**config.mk**
```make
export PLATFORM = asap7
export DESIGN_NAME = weight_stream_feeder_flat
export DESIGN_NICKNAME = d
export VERILOG_FILES = /design/src/rtl/weight_stream_pkg.sv /design/src/rtl/weight_stream_feeder_if.sv /design/src/rtl/weight_vector_fifo.sv /design/src/rtl/weight_stream_feeder.sv /design/src/flat_wrapper.sv
export SDC_FILE = /design/constraint.sdc
export NUM_CORES = 1
export LEC_CHECK = 0
export ABC_CLOCK_PERIOD_IN_PS = 230
export BUFFER_PORTS_ARGS = -buffer_cell BUFx4_ASAP7_75t_R
export CAP_MARGIN = 30
export CORE_ASPECT_RATIO = 0.75
export CORE_MARGIN = 3
export CORE_UTILIZATION = 50
export CORNER = BC
export CTS_BUF_LIST = BUFx16f_ASAP7_75t_R
export CTS_CLUSTER_DIAMETER = 10
export CTS_CLUSTER_SIZE = 24
export DETAILED_ROUTE_END_ITERATION = 10
export PLACE_DENSITY = 0.77
export SYNTH_ARGS = -nofsm -noshare
export SYNTH_HDL_FRONTEND = slang
export SYNTH_SLANG_ARGS = --single-unit
```
**constraint.sdc**
```tcl
# times in ps, capacitances in fF
create_clock -name clk -period 230 [get_ports clk]
set_input_delay 34.5 -clock clk [delete_from_list [all_inputs] [get_ports clk]]
set_output_delay 34.5 -clock clk [all_outputs]
set_load 3 [all_outputs]
```
**src/rtl/weight_stream_pkg.sv**
```systemverilog
// Shared types and width helpers for the weight stream feeder.
// Holds the FSM state encoding and the index/pointer width derivation.
package weight_stream_pkg;

  typedef enum logic [1:0] {
    ST_LEAD   = 2'd0,
    ST_IDLE   = 2'd1,
    ST_STREAM = 2'd2
  } state_t;

  // Never narrower than one bit, so a two-entry range still gets a real counter.
  function automatic int idx_bits(input int n);
    return (n <= 2) ? 1 : $clog2(n);
  endfunction

  localparam int DEF_WEIGHT_AMOUNT = 4;
  localparam int DEF_FIFO_DEPTH    = 4;
  localparam int DEF_IDX_W         = idx_bits(DEF_WEIGHT_AMOUNT);
  localparam int DEF_PTR_W         = idx_bits(DEF_FIFO_DEPTH);

endpackage

```
**src/rtl/weight_stream_feeder_if.sv**
```systemverilog
// Vector input handshake and cell-chain head bus of the weight stream feeder.
// The master side offers vectors and observes the stream; the slave side is the feeder.
interface weight_stream_feeder_if #(
  parameter int DATA_WIDTH    = 8,
  parameter int RESULT_WIDTH  = 16,
  parameter int WEIGHT_AMOUNT = 4
);
  logic [DATA_WIDTH*WEIGHT_AMOUNT-1:0] in_data;
  logic                                in_valid;
  logic                                in_ready;
  logic [DATA_WIDTH-1:0]               out_index;
  logic [DATA_WIDTH-1:0]               out_value;
  logic [RESULT_WIDTH:0]               out_result;
  logic                                out_enable;

  modport master (
    output in_data, in_valid,
    input  in_ready, out_index, out_value, out_result, out_enable
  );

  modport slave (
    input  in_data, in_valid,
    output in_ready, out_index, out_value, out_result, out_enable
  );
endinterface

```
**src/rtl/weight_vector_fifo.sv**
```systemverilog
// Whole-vector synchronous FIFO; head data is valid the cycle after a push into an empty queue.
// No internal backpressure: the caller must not push when full nor pop when empty.
module weight_vector_fifo
  import weight_stream_pkg::*;
#(
  parameter int WIDTH = 32,
  parameter int DEPTH = 4,
  localparam int PTR_W = idx_bits(DEPTH),
  localparam int CNT_W = PTR_W + 1
) (
  input  logic             clk,
  input  logic             rst,
  input  logic             flush,
  input  logic             push,
  input  logic [WIDTH-1:0] push_data,
  input  logic             pop,
  output logic [WIDTH-1:0] head_data,
  output logic [CNT_W-1:0] count
);

  logic [WIDTH-1:0] mem [DEPTH];
  logic [PTR_W-1:0] wr_ptr;
  logic [PTR_W-1:0] rd_ptr;

  assign head_data = mem[rd_ptr];

  always_ff @(posedge clk) begin
    if (push && !rst && !flush) begin
      mem[wr_ptr] <= push_data;
    end
  end

  // DEPTH is a power of two, so the pointers wrap on natural overflow.
  always_ff @(posedge clk) begin
    if (rst || flush) begin
      wr_ptr <= '0;
      rd_ptr <= '0;
      count  <= '0;
    end else begin
      if (push) wr_ptr <= wr_ptr + 1'b1;
      if (pop)  rd_ptr <= rd_ptr + 1'b1;
      case ({push, pop})
        2'b10:   count <= count + 1'b1;
        2'b01:   count <= count - 1'b1;
        default: count <= count;
      endcase
    end
  end

endmodule

```
**src/rtl/weight_stream_feeder.sv**
```systemverilog
// Serialises buffered vectors into the (index, value, enable) cell stream; index 0 one cycle after accept.
// in_ready drops while the FIFO is full, in reset or in flush; consecutive vectors stream without bubbles.
module weight_stream_feeder
  import weight_stream_pkg::*;
#(
  parameter int DATA_WIDTH    = 8,
  parameter int RESULT_WIDTH  = 16,
  parameter int WEIGHT_AMOUNT = 4,
  parameter int FIFO_DEPTH    = 4,
  parameter int COUNT_WIDTH   = 16
) (
  input  logic                   clk,
  input  logic                   rst,
  input  logic                   flush,
  weight_stream_feeder_if.slave  bus,
  output logic                   busy,
  output logic [COUNT_WIDTH-1:0] sent_count
);

  localparam int VEC_W = DATA_WIDTH * WEIGHT_AMOUNT;
  localparam int IDX_W = idx_bits(WEIGHT_AMOUNT);
  localparam int CNT_W = idx_bits(FIFO_DEPTH) + 1;
  localparam logic [IDX_W-1:0] LAST_IDX  = IDX_W'(WEIGHT_AMOUNT - 1);
  localparam logic [CNT_W-1:0] FULL_CNT  = CNT_W'(FIFO_DEPTH);

  state_t                  state_q, state_n;
  logic [IDX_W-1:0]        idx_q;
  logic [IDX_W-1:0]        idx_nxt;
  logic [VEC_W-1:0]        work_q;
  logic [VEC_W-1:0]        head_data;
  logic [CNT_W-1:0]        fifo_count;
  logic                    ready;
  logic                    push;
  logic                    avail;
  logic                    launch;
  logic                    advance;
  logic [DATA_WIDTH-1:0]   index_q;
  logic [DATA_WIDTH-1:0]   value_q;
  logic                    enable_q;

  assign ready   = !rst && !flush && (fifo_count < FULL_CNT);
  assign push    = bus.in_valid && ready;
  // A flush in the same cycle wipes the queued vector, so it must not be launched.
  assign avail   = (fifo_count != '0) && !flush;
  assign idx_nxt = idx_q + 1'b1;

  weight_vector_fifo #(
    .WIDTH (VEC_W),
    .DEPTH (FIFO_DEPTH)
  ) u_fifo (
    .clk       (clk),
    .rst       (rst),
    .flush     (flush),
    .push      (push),
    .push_data (bus.in_data),
    .pop       (launch),
    .head_data (head_data),
    .count     (fifo_count)
  );

  always_comb begin
    state_n = state_q;
    launch  = 1'b0;
    advance = 1'b0;
    case (state_q)
      ST_LEAD: begin
        state_n = ST_IDLE;
      end
      ST_IDLE: begin
        if (avail) begin
          launch  = 1'b1;
          state_n = ST_STREAM;
        end
      end
      ST_STREAM: begin
        if (idx_q != LAST_IDX) begin
          advance = 1'b1;
        end else if (avail) begin
          launch = 1'b1;
        end else begin
          state_n = ST_IDLE;
        end
      end
      default: begin
        state_n = ST_LEAD;
      end
    endcase
  end

  always_ff @(posedge clk) begin
    if (rst) begin
      state_q    <= ST_LEAD;
      idx_q      <= '0;
      work_q     <= '0;
      index_q    <= '0;
      value_q    <= '0;
      enable_q   <= 1'b0;
      sent_count <= '0;
    end else begin
      state_q <= state_n;
      if (launch) begin
        work_q   <= head_data;
        idx_q    <= '0;
        index_q  <= '0;
        value_q  <= head_data[DATA_WIDTH-1:0];
        enable_q <= 1'b1;
      end else if (advance) begin
        idx_q    <= idx_nxt;
        index_q  <= DATA_WIDTH'(idx_nxt);
        value_q  <= work_q[idx_nxt*DATA_WIDTH +: DATA_WIDTH];
        enable_q <= 1'b1;
        if (idx_nxt == LAST_IDX) sent_count <= sent_count + 1'b1;
      end else begin
        index_q  <= '0;
        value_q  <= '0;
        enable_q <= 1'b0;
      end
    end
  end

  assign bus.in_ready   = ready;
  assign bus.out_index  = index_q;
  assign bus.out_value  = value_q;
  assign bus.out_enable = enable_q;
  assign bus.out_result = {(RESULT_WIDTH + 1){1'b0}};
  assign busy           = (fifo_count != '0) || (state_q == ST_STREAM);

endmodule

```
**src/flat_wrapper.sv**
```systemverilog
// flat-port wrapper written by rule: the top's interface ports become plain ports
module weight_stream_feeder_flat import weight_stream_pkg::*;
#(
  parameter int DATA_WIDTH    = 8,
  parameter int RESULT_WIDTH  = 16,
  parameter int WEIGHT_AMOUNT = 4,
  parameter int FIFO_DEPTH    = 4,
  parameter int COUNT_WIDTH   = 16
)
  (clk, rst, flush, busy, sent_count, bus_in_data, bus_in_valid, bus_in_ready, bus_out_index, bus_out_value, bus_out_result, bus_out_enable);
  weight_stream_feeder_if #(.DATA_WIDTH(DATA_WIDTH), .RESULT_WIDTH(RESULT_WIDTH), .WEIGHT_AMOUNT(WEIGHT_AMOUNT)) bus_i ();
  input  logic clk;
  input  logic rst;
  input  logic flush;
  output logic busy;
  output logic [COUNT_WIDTH-1:0] sent_count;
  input wire logic [$bits(bus_i.in_data)-1:0] bus_in_data;
  input wire logic [$bits(bus_i.in_valid)-1:0] bus_in_valid;
  output wire logic [$bits(bus_i.in_ready)-1:0] bus_in_ready;
  output wire logic [$bits(bus_i.out_index)-1:0] bus_out_index;
  output wire logic [$bits(bus_i.out_value)-1:0] bus_out_value;
  output wire logic [$bits(bus_i.out_result)-1:0] bus_out_result;
  output wire logic [$bits(bus_i.out_enable)-1:0] bus_out_enable;
  assign bus_i.in_data = bus_in_data;
  assign bus_i.in_valid = bus_in_valid;
  assign bus_in_ready = bus_i.in_ready;
  assign bus_out_index = bus_i.out_index;
  assign bus_out_value = bus_i.out_value;
  assign bus_out_result = bus_i.out_result;
  assign bus_out_enable = bus_i.out_enable;
  weight_stream_feeder #(.DATA_WIDTH(DATA_WIDTH), .RESULT_WIDTH(RESULT_WIDTH), .WEIGHT_AMOUNT(WEIGHT_AMOUNT), .FIFO_DEPTH(FIFO_DEPTH), .COUNT_WIDTH(COUNT_WIDTH)) u_core (.clk(clk), .rst(rst), .flush(flush), .bus(bus_i), .busy(busy), .sent_count(sent_count));
endmodule
```
**asap7_excerpts/config.mk**
```make
# Excerpt of asap7/config.mk
# The design's config.mk overrides what is set with ?=.
export DONT_USE_CELLS          = *x1p*_ASAP7* *xp*_ASAP7*
export DONT_USE_CELLS          += SDF* ICG*
export IO_PLACER_H             ?= M4
export IO_PLACER_V             ?= M5
export MIN_ROUTING_LAYER       ?= M2
export MIN_CLK_ROUTING_LAYER   ?= M4
export MAX_ROUTING_LAYER       ?= M7
```
**asap7_excerpts/tech.lef**
```lef
# Excerpt of asap7/lef/asap7_tech_1x_201209.lef
LAYER M1
  TYPE ROUTING ;
  DIRECTION VERTICAL ;
  PITCH 0.036 ;
  WIDTH 0.018 ;
END M1
LAYER M2
  TYPE ROUTING ;
  DIRECTION HORIZONTAL ;
  WIDTH 0.018 ;
  PITCH 0.045 0.036 ;
END M2
LAYER M3
  TYPE ROUTING ;
  DIRECTION VERTICAL ;
  PITCH 0.036 ;
  WIDTH 0.018 ;
END M3
LAYER M4
  TYPE ROUTING ;
  DIRECTION HORIZONTAL ;
  PITCH 0.048 ;
  WIDTH 0.024 ;
END M4
LAYER M5
  TYPE ROUTING ;
  DIRECTION VERTICAL ;
  PITCH 0.048 ;
  WIDTH 0.024 ;
END M5
LAYER M6
  TYPE ROUTING ;
  DIRECTION HORIZONTAL ;
  PITCH 0.064 ;
  WIDTH 0.032 ;
END M6
LAYER M7
  TYPE ROUTING ;
  DIRECTION VERTICAL ;
  PITCH 0.064 ;
  WIDTH 0.032 ;
  TYPE ROUTING ;
  DIRECTION VERTICAL ;
END M7
# Excerpt of asap7/lef/asap7sc7p5t_28_R_1x_220121a.lef
SITE asap7sc7p5t
  CLASS CORE ;
  SIZE 0.054 BY 0.270 ;
END asap7sc7p5t
```
**asap7_excerpts/setRC.tcl**
```tcl
# Excerpt of asap7/setRC.tcl
# Resistance in kohm and capacitance in fF, per um of wire. Final timing uses extracted values instead.
set_layer_rc -layer M2 -resistance 4.62311E-02 -capacitance 1.84542E-01
set_layer_rc -layer M3 -resistance 3.63251E-02 -capacitance 1.53955E-01
set_layer_rc -layer M4 -resistance 2.03083E-02 -capacitance 1.89434E-01
set_layer_rc -layer M5 -resistance 1.93005E-02 -capacitance 1.71593E-01
set_layer_rc -layer M6 -resistance 1.18619E-02 -capacitance 1.76146E-01
set_layer_rc -layer M7 -resistance 1.25311E-02 -capacitance 1.47030E-01
set_wire_rc -signal -resistance 3.23151E-02 -capacitance 1.73323E-01
set_wire_rc -clock -resistance 5.13971E-02 -capacitance 1.44549E-01
```
**asap7_excerpts/cells.lib**
```liberty
/* An excerpt, not the whole library; the values are those that the flow read. Cells: for some kinds
   of gate, the type with the most total area after synthesis of run 1. It also covers part of the
   worst setup path after layout of run 1. Some of that path's arcs have their delay table, with
   only the index points near the path's slews and loads. All files have the units and conditions of
   the first. Everything else is left out. */
/* asap7/lib/NLDM/asap7sc7p5t_AO_RVT_FF_nldm_211120.lib.gz */
library (asap7sc7p5t_AO_RVT_FF_nldm_211120) {
  delay_model : table_lookup;
  capacitive_load_unit (1,ff);
  leakage_power_unit : "1pW";
  time_unit : "1ps";
  voltage_unit : "1V";
  nom_temperature : 0;
  nom_voltage : 0.77;
  operating_conditions (PVT_0P77V_0C) {
    process : 1;
    temperature : 0;
    voltage : 0.77;
  }
  lu_table_template (delay_template_7x7_x1) {
    variable_1 : input_net_transition;
    variable_2 : total_output_net_capacitance;
  }
  cell (AO21x1_ASAP7_75t_R) {
    area : 0.08748;
    leakage_power () {
      value : 82.0151;
    }
    pin (Y) {
      direction : output;
      function : "(A1 * A2) + (B)";
      timing () {
        related_pin : "A1";
        timing_sense : positive_unate;
        timing_type : combinational;
        cell_fall (delay_template_7x7_x1) {
          index_1 ("20, 40, 80");
          index_2 ("0.72, 1.44");
          values ( \
            "18.6259, 20.8265", \
            "22.8343, 25.0844", \
            "28.8652, 31.261" \
          );
        }
      }
    }
    pin (A1) {
      direction : input;
      capacitance : 0.620008;
    }
    pin (A2) {
      direction : input;
      capacitance : 0.634173;
    }
    pin (B) {
      direction : input;
      capacitance : 0.634463;
    }
  }
}
/* asap7/lib/NLDM/asap7sc7p5t_INVBUF_RVT_FF_nldm_220122.lib.gz */
library (asap7sc7p5t_INVBUF_RVT_FF_nldm_211120) {
  lu_table_template (delay_template_7x7_x1) {
    variable_1 : input_net_transition;
    variable_2 : total_output_net_capacitance;
  }
  cell (BUFx3_ASAP7_75t_R) {
    area : 0.08748;
    pin (Y) {
      direction : output;
      function : "A";
      timing () {
        related_pin : "A";
        timing_sense : positive_unate;
        timing_type : combinational;
        cell_rise (delay_template_7x7_x1) {
          index_1 ("5, 10, 20, 40");
          index_2 ("5.76, 11.52, 23.04, 46.08");
          values ( \
            "16.1685, 21.4832, 31.7658, 52.1587", \
            "17.6644, 22.9715, 33.2555, 53.6453", \
            "20.3944, 25.6585, 35.9459, 56.3511", \
            "24.0605, 29.4169, 39.6587, 60.0748" \
          );
        }
      }
    }
    pin (A) {
      direction : input;
      capacitance : 0.693513;
    }
  }
}
/* asap7/lib/NLDM/asap7sc7p5t_OA_RVT_FF_nldm_211120.lib.gz */
library (asap7sc7p5t_OA_RVT_FF_nldm_211120) {
  lu_table_template (delay_template_7x7_x1) {
    variable_1 : input_net_transition;
    variable_2 : total_output_net_capacitance;
  }
  cell (OA211x2_ASAP7_75t_R) {
    area : 0.11664;
    leakage_power () {
      value : 109.87;
    }
    pin (Y) {
      direction : output;
      function : "(A1 * B * C) + (A2 * B * C)";
    }
    pin (A1) {
      direction : input;
      capacitance : 0.541166;
    }
    pin (A2) {
      direction : input;
      capacitance : 0.570419;
    }
    pin (B) {
      direction : input;
      capacitance : 0.437017;
    }
    pin (C) {
      direction : input;
      capacitance : 0.447261;
    }
  }
  cell (OAI21x1_ASAP7_75t_R) {
    area : 0.11664;
    pin (Y) {
      direction : output;
      function : "(!A1 * !A2) + (!B)";
      timing () {
        related_pin : "A1";
        timing_sense : negative_unate;
        timing_type : combinational;
        cell_rise (delay_template_7x7_x1) {
          index_1 ("10, 20");
          index_2 ("2.88, 5.76, 11.52");
          values ( \
            "14.7337, 22.0504, 36.7651", \
            "17.9575, 25.3339, 39.8842" \
          );
        }
      }
    }
    pin (A1) {
      direction : input;
      capacitance : 1.23921;
    }
    pin (A2) {
      direction : input;
      capacitance : 1.07892;
    }
    pin (B) {
      direction : input;
      capacitance : 1.37889;
    }
  }
}
/* asap7/lib/NLDM/asap7sc7p5t_SIMPLE_RVT_FF_nldm_211120.lib.gz */
library (asap7sc7p5t_SIMPLE_RVT_FF_nldm_250407) {
  lu_table_template (delay_template_7x7) {
    variable_1 : input_net_transition;
    variable_2 : total_output_net_capacitance;
  }
  cell (AND3x1_ASAP7_75t_R) {
    area : 0.08748;
    pin (Y) {
      direction : output;
      function : "(A * B * C)";
      timing () {
        related_pin : "C";
        timing_sense : positive_unate;
        timing_type : combinational;
        cell_fall (delay_template_7x7) {
          index_1 ("20, 40");
          index_2 ("1.44, 2.88");
          values ( \
            "17.9579, 21.5274", \
            "22.0642, 25.6933" \
          );
        }
      }
    }
    pin (A) {
      direction : input;
      capacitance : 0.653322;
    }
    pin (B) {
      direction : input;
      capacitance : 0.612447;
    }
    pin (C) {
      direction : input;
      capacitance : 0.645417;
    }
  }
  cell (NAND2x1_ASAP7_75t_R) {
    area : 0.08748;
    cell_leakage_power : 73.0228;
    leakage_power () {
      value : 73.0228;
    }
    pin (Y) {
      direction : output;
      function : "(!A) + (!B)";
    }
    pin (A) {
      direction : input;
      capacitance : 1.07898;
    }
    pin (B) {
      direction : input;
      capacitance : 1.08055;
    }
  }
  cell (NOR2x1_ASAP7_75t_R) {
    area : 0.08748;
    cell_leakage_power : 45.8729;
    leakage_power () {
      value : 45.8729;
    }
    pin (Y) {
      direction : output;
      function : "(!A * !B)";
      timing () {
        related_pin : "A";
        timing_sense : negative_unate;
        timing_type : combinational;
        cell_fall (delay_template_7x7) {
          index_1 ("20, 40, 80");
          index_2 ("2.88, 5.76");
          values ( \
            "16.8839, 23.7075", \
            "21.8466, 29.9675", \
            "28.4973, 39.1519" \
          );
        }
      }
      timing () {
        related_pin : "B";
        timing_sense : negative_unate;
        timing_type : combinational;
        cell_fall (delay_template_7x7) {
          index_1 ("20, 40");
          index_2 ("2.88, 5.76, 11.52");
          values ( \
            "15.6103, 22.5113, 35.9617", \
            "20.0074, 28.5541, 42.3803" \
          );
        }
      }
    }
    pin (A) {
      direction : input;
      capacitance : 1.08944;
    }
    pin (B) {
      direction : input;
      capacitance : 1.10419;
    }
  }
}
/* asap7/lib/NLDM/asap7sc7p5t_SEQ_RVT_FF_nldm_220123.lib */
library (asap7sc7p5t_SEQ_RVT_FF_nldm_220123) {
  lu_table_template (delay_template_7x7) {
    variable_1 : input_net_transition;
    variable_2 : total_output_net_capacitance;
  }
  cell (DFFHQNx1_ASAP7_75t_R) {
    area : 0.2916;
    leakage_power () {
      value : 150.698;
    }
    pin (QN) {
      direction : output;
      function : "IQN";
      timing () {
        related_pin : "CLK";
        timing_sense : non_unate;
        timing_type : rising_edge;
        cell_rise (delay_template_7x7) {
          index_1 ("10, 20");
          index_2 ("1.44, 2.88");
          values ( \
            "38.6193, 44.0722", \
            "41.225, 46.6707" \
          );
        }
      }
    }
    pin (CLK) {
      direction : input;
      capacitance : 0.52201;
    }
    pin (D) {
      direction : input;
      capacitance : 0.62135;
    }
    ff (IQN,IQNN) {
      clocked_on : "CLK";
      next_state : "!D";
    }
  }
}
```
-- Cells and area after synthesis of run 1, for the excerpt's cell types
- instances and area (cell ; count ; area (µm²)):
    DFFHQNx1 ; 199 ; 58.028
    AO21x1 ; 154 ; 13.472
    NOR2x1 ; 141 ; 12.335
    NAND2x1 ; 109 ; 9.535
    OA211x2 ; 80 ; 9.331
    AND3x1 ; 45 ; 3.937
    BUFx3 ; 17 ; 1.487
    OAI21x1 ; 7 ; 0.816
    other types (18) ; 293 ; 21.126
    total ; 1045 ; 130.068

-- Cell delays on the worst setup path of the routed design of run 1
Extracted parasitics: loads include the wires, and delays are computed at the effective capacitance, not at the whole load.
- path type: register -> register
- clock arrival at the launching flip-flop: 47.3 ps
- arc by arc (cell ; pins ; transitions ; input wire delay (ps) ; input slew (ps) ; fanout ; load capacitance (fF) ; cell delay (ps) ; output arrival (ps)):
    DFFHQNx1 ; CLK->QN ; rise->rise ; 0.0 ; 12.3 ; 2 ; 1.51 ; 39.5 ; 86.8
    BUFx3 ; A->Y ; rise->rise ; 0.1 ; 17.7 ; 13 ; 10.60 ; 23.2 ; 110.0
    NOR2x1 ; A->Y ; rise->fall ; 1.2 ; 26.3 ; 4 ; 3.57 ; 20.1 ; 131.4
    AND3x1 ; C->Y ; fall->fall ; 0.2 ; 25.5 ; 2 ; 2.04 ; 20.5 ; 152.1
    OAI21x1 ; A1->Y ; fall->rise ; 0.2 ; 13.1 ; 4 ; 3.72 ; 17.8 ; 170.0
    BUFx3 ; A->Y ; rise->rise ; 0.2 ; 27.8 ; 16 ; 15.39 ; 29.2 ; 199.4
    NOR2x1 ; B->Y ; rise->fall ; 2.8 ; 37.3 ; 8 ; 5.67 ; 27.0 ; 229.3
    AO21x1 ; A1->Y ; fall->fall ; 1.0 ; 37.9 ; 1 ; 0.78 ; 22.6 ; 252.8
- arrival: 252.9 ps
- required time: 272.4 ps
- slack: 19.5 ps

==> results of run 1 <==
-- state kept, by name (all words and copies together) (netlist names), named ones only --
signal,cells
u_core.bus.out_enable,1
u_core.bus.out_index,2
u_core.state_q,2
u_core.work_q,31
u_core.sent_count,16
u_core.u_fifo.rd_ptr,2
u_core.u_fifo.count,3
u_core.idx_q,2
u_core.bus.out_value,8
u_core.u_fifo.wr_ptr,2
u_core.u_fifo.mem,128
-- final cells by class --
type / count / share of cell area, %
Multi-Input combinational cell: 633 / 41.0
Sequential cell: 199 / 39.9
Timing Repair Buffer: 98 / 6.94
Clock buffer: 18 / 3.97
Inverter: 119 / 3.58
Tap cell: 100 / 2.01
Clock inverter: 14 / 1.84
Tie cell: 23 / 0.692
-- where the power goes --
group | switching, W | internal [W] | leakage, nW
Clock | 0.000618 | 0.000770 | 7.21
Combinational | 0.000144 | 0.000206 | 57.5
Sequential | 0.0000774 | 0.00145 | 29.1
Total | 0.000840 | 0.00243 | 93.9
-- kinds of logic after synthesis --
group,Yosys count
AO/OA/AOI/OAI,263
XOR/XNOR,8
buffers and inverters,212
flip-flops,199
other,1
AND/OR/NAND/NOR,362
-- worst max-delay path: cells and delay by family, from the launching register on --
family | cells | cell delay (ps)
compound gates | 2 | 40
buf+inv | 2 | 52
flops | 1 | 39
simple gates | 3 | 68
-- Yosys cell counts (all sizes together) --
cell | instances | area, um2
AO22 | 1 | 0.131
NAND2 | 109 | 9.54
TIELO | 1 | 0.0437
AND3 | 45 | 3.94
AOI21 | 3 | 0.350
OAI21 | 7 | 0.816
OA211 | 80 | 9.33
INV | 119 | 5.21
OR2 | 6 | 0.525
OR3 | 35 | 3.06
NOR2 | 141 | 12.3
AOI221 | 1 | 0.204
OR5 | 4 | 0.467
OA21 | 15 | 1.53
NOR3 | 4 | 0.642
XOR2 | 2 | 0.321
DFFHQN | 199 | 58.0
AO21 | 154 | 13.5
AOI211 | 2 | 0.350
OR4 | 4 | 0.408
XNOR2 | 6 | 0.962
AND4 | 1 | 0.102
AND2 | 13 | 1.14
BUF | 93 | 7.17
-- through the flow --
step           cells  instance area [um2]  utilization [%]
2_1_floorplan   1067                  131                -
3_3_place_gp    1172                  137             54.6
3_5_place_dp    1172                  137             54.6
4_1_cts         1204                  145             58.0
5_1_grt         1204                  145             58.0
6_report        1204                  145             58.0
-- layout by cell type, fill, tap and decap left out, types with 6 or more instances in the layout --
master,synthesis,layout
AND2x2,13,13
AND3x1,45,41
AO21x1,154,154
BUFx16f,0,18
BUFx3,17,24
BUFx4,0,64
BUFx6f,2,10
DFFHQNx1,199,198
INVx1,119,119
INVx6,0,6
NAND2x1,109,109
NOR2x1,141,141
OA211x2,80,80
OA21x2,15,15
OAI21x1,7,7
OR2x2,6,6
OR3x1,35,35
TIELOx1,1,23
XNOR2x2,6,6
-- routing by layer --
| metal | up-vias | routed length (um) |
|---|---|---|
| M1 | 3456 | - |
| M6 | 0 | 0 |
| M4 | 95 | 216 |
| M3 | 408 | 1090 |
| M2 | 4446 | 1070 |
| M7 | - | 0 |
| M5 | 0 | 114 |
-- worst max path at each step --
| stage | end | slack, ps |
|---|---|---|
| after floorplan | u_core.sent_count[15] | 11 |
| final | u_core.bus.out_value[2] | 20 |
| after CTS | u_core.sent_count[11] | 21 |
| after detailed placement | u_core.u_fifo.mem[2][0] | 20 |
| after global routing | u_core.bus.out_value[2] | 14 |
| after global placement | u_core.u_fifo.mem[2][28] | 23 |
==> results_dict.tcl, run 1 <==
set metrics [dict create \
    cts_hold_buffers 0 \
    insertion_delay_ps 49 \
    rows 50 \
    worstHoldStart "bus_in_data[22]" \
    power-per-cell-area_nw_per_um2 22500 \
    hold_path.class "primary input to flip-flop" \
    critPathKind "flip-flop to flip-flop" \
    seq_area_um2 58.1 \
    ios 88 \
    vias_per_cell 6.98 \
    initial_core_util_pct 51.9 \
    rsz0062_at_grt "false" \
    cts_buffers 17 \
    seq_area_frac_synth_pct 44.6 \
    diodes 0 \
    grt.m4_usage_pct 1.99 \
    synthesis.instances 1045 \
    grt_pass1_vias 7458 \
    use_m2_pct 14.8 \
    cts.path.max_buffers 2 \
    netlist_area_um2 130 \
    core_area_um2 251 \
    crit_path_start_kind "flip-flop" \
    fin_skew_ps 5.93 \
    finalPower_w 0.00327 \
    synth_fa_ha_area_share_pct 0 \
    die_area_um2 492 \
    yosysWarnings 1 \
    synth_comb_area_leader "simple AND/OR/NAND/NOR gates" \
    place_hpwl_um 1780 \
    grtUsagem3_pct 10.6 \
    hold_slack_ps 5.83 \
    critical_path.startpoint "u_core.idx_q[0]" \
    syn_avg_cell_area_um2 0.124 \
    path_cells "BUFx3, NOR2x1, AND3x1, OAI21x1, BUFx3, NOR2x1, AO21x1" \
    synth_seq_cells 199 \
    fin_crit_ps 210 \
    grt_pass1_wl_um 3890 \
    worst_slack_ps 19.5 \
    end_kind "flip-flop" \
    drive_gt1_share_pct 23.3 \
    hold_path_depth 2 \
    dr_total_vias 8405 \
    portBuffers 64 \
    critical_path_arrival_ps 253 \
    place_congestion 0.540 \
    drt_iter0_markers 255 \
    final_hold_viol_count 0 \
    synth.distinct_cells 26 \
    drt-pass1-iter-count 4 \
    synth_compound_area_share_pct 20.1 \
    h-tree-depth 4 \
    overflow 0 \
    ctsResizeCount 0 \
    critPathMaxFanout 16 \
    grt_usage_pct 6.01 \
    max_cap_viol_count 0 \
    cts_tree "built" \
    area_growth_pct 11.8 \
    critical-path-slowest-cell "DFFHQNx1" \
    cts.clk_slew.worst_paths_ps 14 \
    final.setup.tns_ps 0 \
    synth_xor_area_share_pct 0.986 \
    die-width_um 24.6 \
    synth-simple-area-share_pct 24.7 \
    nets 1127 \
    die_h_um 20.0 \
    drtAntennaViolNets 0 \
    grt_max_degree 61 \
    post-place-ws_ps 20.1 \
    drt-wirelength-per-cell_um 2.07 \
    max-slew-margin-rel_pct 66.4 \
    rr_startpoint "u_core.idx_q[0]" \
    cts_root_buf "BUFx16f" \
    tightest_slew_ps 108 \
    r2r-end "u_core.bus.out_value[2]" \
    grt_busiest_layer "M2" \
    wirelength_um 2500 \
    finalCritPeriodShare_pct 91.5 \
    n_fill_cell 1291 \
    setup-violations-final 0 \
    multi_input_comb_area_um2 59.7 \
    status "complete, no violations" \
    whs_endpoint "u_core.u_fifo.mem[3][22]" \
    ff2ff_setup_slack_ps 20 \
    leakage_nw 93.9 \
    required_ps 272 \
    finalMaxSlewViolations 0 \
    postCtsSetupBuffers 0 \
    fmax_ghz 4.75 \
    ir_drop_mv 9.99 \
    cts_num_sinks 199 \
    slowest_delay_ps 39 \
    rr_worst_depth 7 \
    drc 0 \
]
Note: power is estimated with default switching activity, not from simulation.
==> run 2: changes to the inputs <==
- CELL_PAD_IN_SITES_DETAIL_PLACEMENT: default -> 1
- CELL_PAD_IN_SITES_GLOBAL_PLACEMENT: default -> 1
- CORE_UTILIZATION: 50 -> 47
- MAX_ROUTING_LAYER: default -> M5
- PLACE_DENSITY: 0.77 -> 0.87
==> results_dict.tcl, run 2 (synthesized netlist as in run 1, its figures left out) <==
set metrics [dict create \
    die-width_um 25.2 \
    drive_gt1_share_pct 23.0 \
    mostFrequentLayoutCell "DFFHQNx1" \
    portBuffers 64 \
    path_buf_inv 1 \
    setup-violations-final 0 \
    regMostFlops "u_core.u_fifo.mem" \
    nets 1125 \
    core_area_um2 269 \
    required_ps 267 \
    insertion_delay_ps 50 \
    cts_buffers 17 \
    diodes 0 \
    grt_pass1_wl_um 4270 \
    fin_crit_ps 210 \
    area_growth_pct 11.9 \
    finalCritPeriodShare_pct 91.3 \
    cts.clk_slew.worst_paths_ps 16 \
    layout_common_cells "DFFHQNx1 (198), AO21x1 (154), NOR2x1 (141)" \
    hold_path.class "primary input to flip-flop" \
    ir_drop_mv 10.0 \
    critical_path_arrival_ps 247 \
    initial_core_util_pct 48.3 \
    drc 0 \
    place_congestion 0.580 \
    tightest_slew_ps 90.5 \
    finalMaxSlewViolations 0 \
    fmax_ghz 4.76 \
    grt_usage_pct 8.29 \
    wirelength_um 2740 \
    leakage_nw 95.1 \
    drt-wirelength-per-cell_um 2.27 \
    cts_root_buf "BUFx16f" \
    drt-pass1-iter-count 4 \
    max_cap_viol_count 0 \
    fin_skew_ps 6.16 \
    critPathMaxFanout 49 \
    crit_family "flip-flops" \
    multi_input_comb_area_um2 59.7 \
    overflow 0 \
    critPathKind "flip-flop to flip-flop" \
    die_h_um 20.4 \
    vias_per_cell 7.00 \
    dr_total_vias 8447 \
    max-slew-margin-rel_pct 71.7 \
    critical-path-slowest-cell "DFFHQNx3" \
    rsz0062_at_grt "false" \
    status "complete, no violations" \
    power-per-cell-area_nw_per_um2 22500 \
    cts_num_sinks 199 \
    h-tree-depth 4 \
    path_cells "BUFx24, NAND2x1, OA211x2, OR3x1, AND3x1" \
    hold_slack_ps 3.97 \
    final_hold_viol_count 0 \
    postCtsSetupBuffers 0 \
    largest_reg_flops 128 \
    die_area_um2 514 \
    cts_tree "built" \
    end_kind "flip-flop" \
    cts.path.max_buffers 2 \
    drt_iter0_markers 199 \
    grt_max_degree 50 \
    n_fill_cell 1847 \
    place_hpwl_um 1910 \
    seq_area_um2 58.1 \
    rows 52 \
    final.setup.tns_ps 0 \
    ctsResizeCount 0 \
    grt_pass1_vias 8155 \
    drtAntennaViolNets 0 \
    top_regs "u_core.u_fifo.mem: 128 flops, u_core.work_q: 31 flops, u_core.sent_count: 16 flops" \
    crit_path_start_kind "flip-flop" \
    ios 88 \
    cts_hold_buffers 0 \
    slowest_delay_ps 65 \
]
[run 2: where the power goes]
part,switching [W],internal [W]
Sequential,0.0000789,0.00145
Combinational,0.000145,0.000206
Clock,0.000598,0.000796
[run 2: routing by layer]
layer	GRT usage [%]	wire length (um)	up-vias
M1	-	-	3452
M2	14.5	1130	4586
M3	12.8	1310	322
M4	1.92	197	87
M5	1.63	98	0
M6	-	0	0
M7	-	0	-
[run 2: layout make-up]
cell class,count,share of cell area [%]
Timing Repair Buffer,96,7.13
Inverter,119,3.57
Multi-Input combinational cell,633,41.0
Clock buffer,19,4.19
Tie cell,23,0.691
Sequential cell,199,39.9
Clock inverter,13,1.48
Tap cell,104,2.08
[run 2: per-stage QoR]
step | instances | setup slack [ps] | util (%) | power, W | area, um2
floorplan | 1067 | 11.0 | - | 0.00186 | 131
global placement | 1174 | 26.2 | 51.0 | 0.00191 | 137
detailed placement | 1174 | 23.1 | 51.0 | 0.00192 | 137
CTS | 1206 | 19.2 | 54.1 | 0.00329 | 146
global route | 1206 | 14.6 | 54.1 | 0.00335 | 146
finish | 1206 | 19.9 | 54.1 | 0.00328 | 146
[run 2: path summary, 6_finish.rpt]
path / start / to / slack, ps / cells after the start
max: flip-flop / u_core.work_q[19] / 20 / 5
min reg2reg: u_core.u_fifo.rd_ptr[1] / flip-flop / 45 / 2
min: bus_in_data[5] / u_core.u_fifo.mem[1][5] / 4 / 2
max reg2reg: flip-flop / u_core.work_q[19] / 20 / 5
==> run 3: changes to the inputs <==
- ABC_CLOCK_PERIOD_IN_PS: 230 -> 170
- CORE_UTILIZATION: 47 -> 43
- PLACE_DENSITY: 0.87 -> 0.84
- clock period: 230 -> 170 ps (I/O delays scaled with it)
==> results_dict.tcl, run 3 (synthesized netlist as in run 1, its figures left out) <==
set metrics [dict create \
    mostFrequentLayoutCell "DFFHQNx1" \
    use_m2_pct 15.1 \
    drt_iter0_markers 237 \
    cts.clk_slew.worst_paths_ps 13 \
    place_congestion 0.593 \
    cts.path.max_buffers 2 \
    portBuffers 64 \
    top_regs "u_core.u_fifo.mem: 128 flops, u_core.work_q: 31 flops, u_core.sent_count: 16 flops" \
    internal-power_w 0.00336 \
    grt_usage_pct 8.38 \
    grtUsagem3_pct 12.8 \
    crit_path_start_kind "flip-flop" \
    post-place-ws_ps -27.3 \
    switching_share_pct 25.6 \
    critPathKind "flip-flop to flip-flop" \
    insertion_delay_ps 49 \
    finalCritPeriodShare_pct 117 \
    initial_core_util_pct 44.5 \
    wirelength_um 2980 \
    wl_m3_um 1430 \
    die-width_um 26.1 \
    drtAntennaViolNets 0 \
    grt.m4_usage_pct 1.67 \
    cts_num_sinks 199 \
    nets 1227 \
    worst_slack_ps -29.7 \
    setup-violations-final 75 \
    hold_path.class "primary input to flip-flop" \
    leakage_nw 113 \
    end_kind "flip-flop" \
    rsz0062_at_grt "true" \
    post_dp_cell_area_um2 143 \
    rows 54 \
    final_hold_viol_count 0 \
    overflow 0 \
    place_hpwl_um 2050 \
    cts_tree "built" \
    finalMaxSlewViolations 0 \
    drt-wirelength-per-cell_um 2.27 \
    drt-pass1-iter-count 4 \
    required_ps 206 \
    violations "setup timing" \
    grt_pass1_vias 8758 \
    power-per-cell-area_nw_per_um2 28500 \
    grt_max_degree 36 \
    final.setup.tns_ps -1390 \
    diodes 0 \
    critical_path_arrival_ps 236 \
    ios 88 \
    combinationalPowerShare_pct 11.4 \
    critPathMaxFanout 8 \
    ff2ff_setup_slack_ps -30 \
    fmax_ghz 5.01 \
    max_cap_viol_count 0 \
    vias_per_cell 6.89 \
    area_growth_pct 21.7 \
    p_clk_share_pct 42.7 \
    final_area_um2 158 \
    max-slew-margin-rel_pct 82.2 \
    status "finished, violations left" \
    largest_reg_flops 128 \
    grt_busiest_layer "M2" \
    core_area_um2 292 \
    die_area_um2 549 \
    cts_buffers 17 \
    hold_slack_ps 8.78 \
    m2_length_um 1260 \
    tightest_slew_ps 57.1 \
    layout_common_cells "DFFHQNx1 (197), AO21x1 (154), NOR2x1 (137)" \
    ir_drop_mv 12.5 \
    fin_skew_ps 5.64 \
    p_sw_w 0.00116 \
    fin_crit_ps 200 \
    regMostFlops "u_core.u_fifo.mem" \
    cts_root_buf "BUFx16f" \
    m4_length_um 187 \
    seq_power_share_pct 45.9 \
    drive_gt1_share_pct 31.2 \
    drc 0 \
    h-tree-depth 4 \
    die_h_um 21.1 \
    grt_pass1_wl_um 4580 \
    dr_total_vias 9041 \
]
## run 3: cell count changes in the layout (fill, tap and decap cells not counted), sizes merged
cell	before	now
BUF	115	217
## run 3: repair_timing
item / 4_1_cts / 5_1_grt
pin swaps: 22 / 11
hold buffers: 32 / 0
cloned: 3 / 0
setup buffers: 12 / 2
setup endpoints to repair: 66 / 109
endpoints found under the hold margin: 128 / 0
resized for setup: 28 / 20
## run 3: final cells by class
cell class,instances,area (um2)
Timing Repair Buffer,198,21.2
Tap cell,108,3.15
Inverter,119,5.23
Fill cell,1963,134
Clock buffer,19,6.09
Multi-Input combinational cell,633,61.2
Tie cell,23,1.01
Clock inverter,13,2.35
Sequential cell,199,58.1
## run 3: per-layer routing
| layer | vias to the layer above | part of all wire (%) |
|---|---|---|
| M1 | 3654 | - |
| M2 | 4950 | 42 |
| M3 | 336 | 48 |
| M4 | 101 | 6.3 |
| M5 | 0 | 3.3 |
| M6 | 0 | 0 |
| M7 | - | 0 |
## run 3: critical path, stage by stage (launching register included)
cell and delay [ps]:
DFFHQNx1 38, BUFx3 17, INVx2 7, BUFx3 12
AND3x1 20, OAI21x1 22, BUFx6f 23, BUFx6f 14
NOR2x2 12, AO21x1 18
## run 3: worst paths after layout
path,endpoint,cells past startpoint,from
setup / recovery,u_core.bus.out_value[4],9,u_core.state_q[1]
hold / removal,u_core.u_fifo.mem[3][21],3,bus_in_data[21]
setup reg to reg,u_core.bus.out_value[4],9,u_core.state_q[1]
hold reg to reg,u_core.sent_count[11],1,u_core.sent_count[11]
## run 3: power by group through the flow
stage	registers (W)	logic [W]	clock network, W
after global routing	0.00208	0.000538	0.00198
after global placement	0.00213	0.000473	0
after floorplan	0.00212	0.000401	0
after detailed placement	0.00213	0.000480	0
final	0.00208	0.000514	0.00193
after CTS	0.00208	0.000507	0.00194
## run 3: through the flow
step / utilization [%] / total power, W / std cells
global route: 54.2 / 0.00460 / 1312
floorplan: - / 0.00252 / 1067
CTS: 53.7 / 0.00452 / 1310
finish: 54.2 / 0.00452 / 1312
global placement: 49.0 / 0.00260 / 1231
detailed placement: 49.0 / 0.00261 / 1231
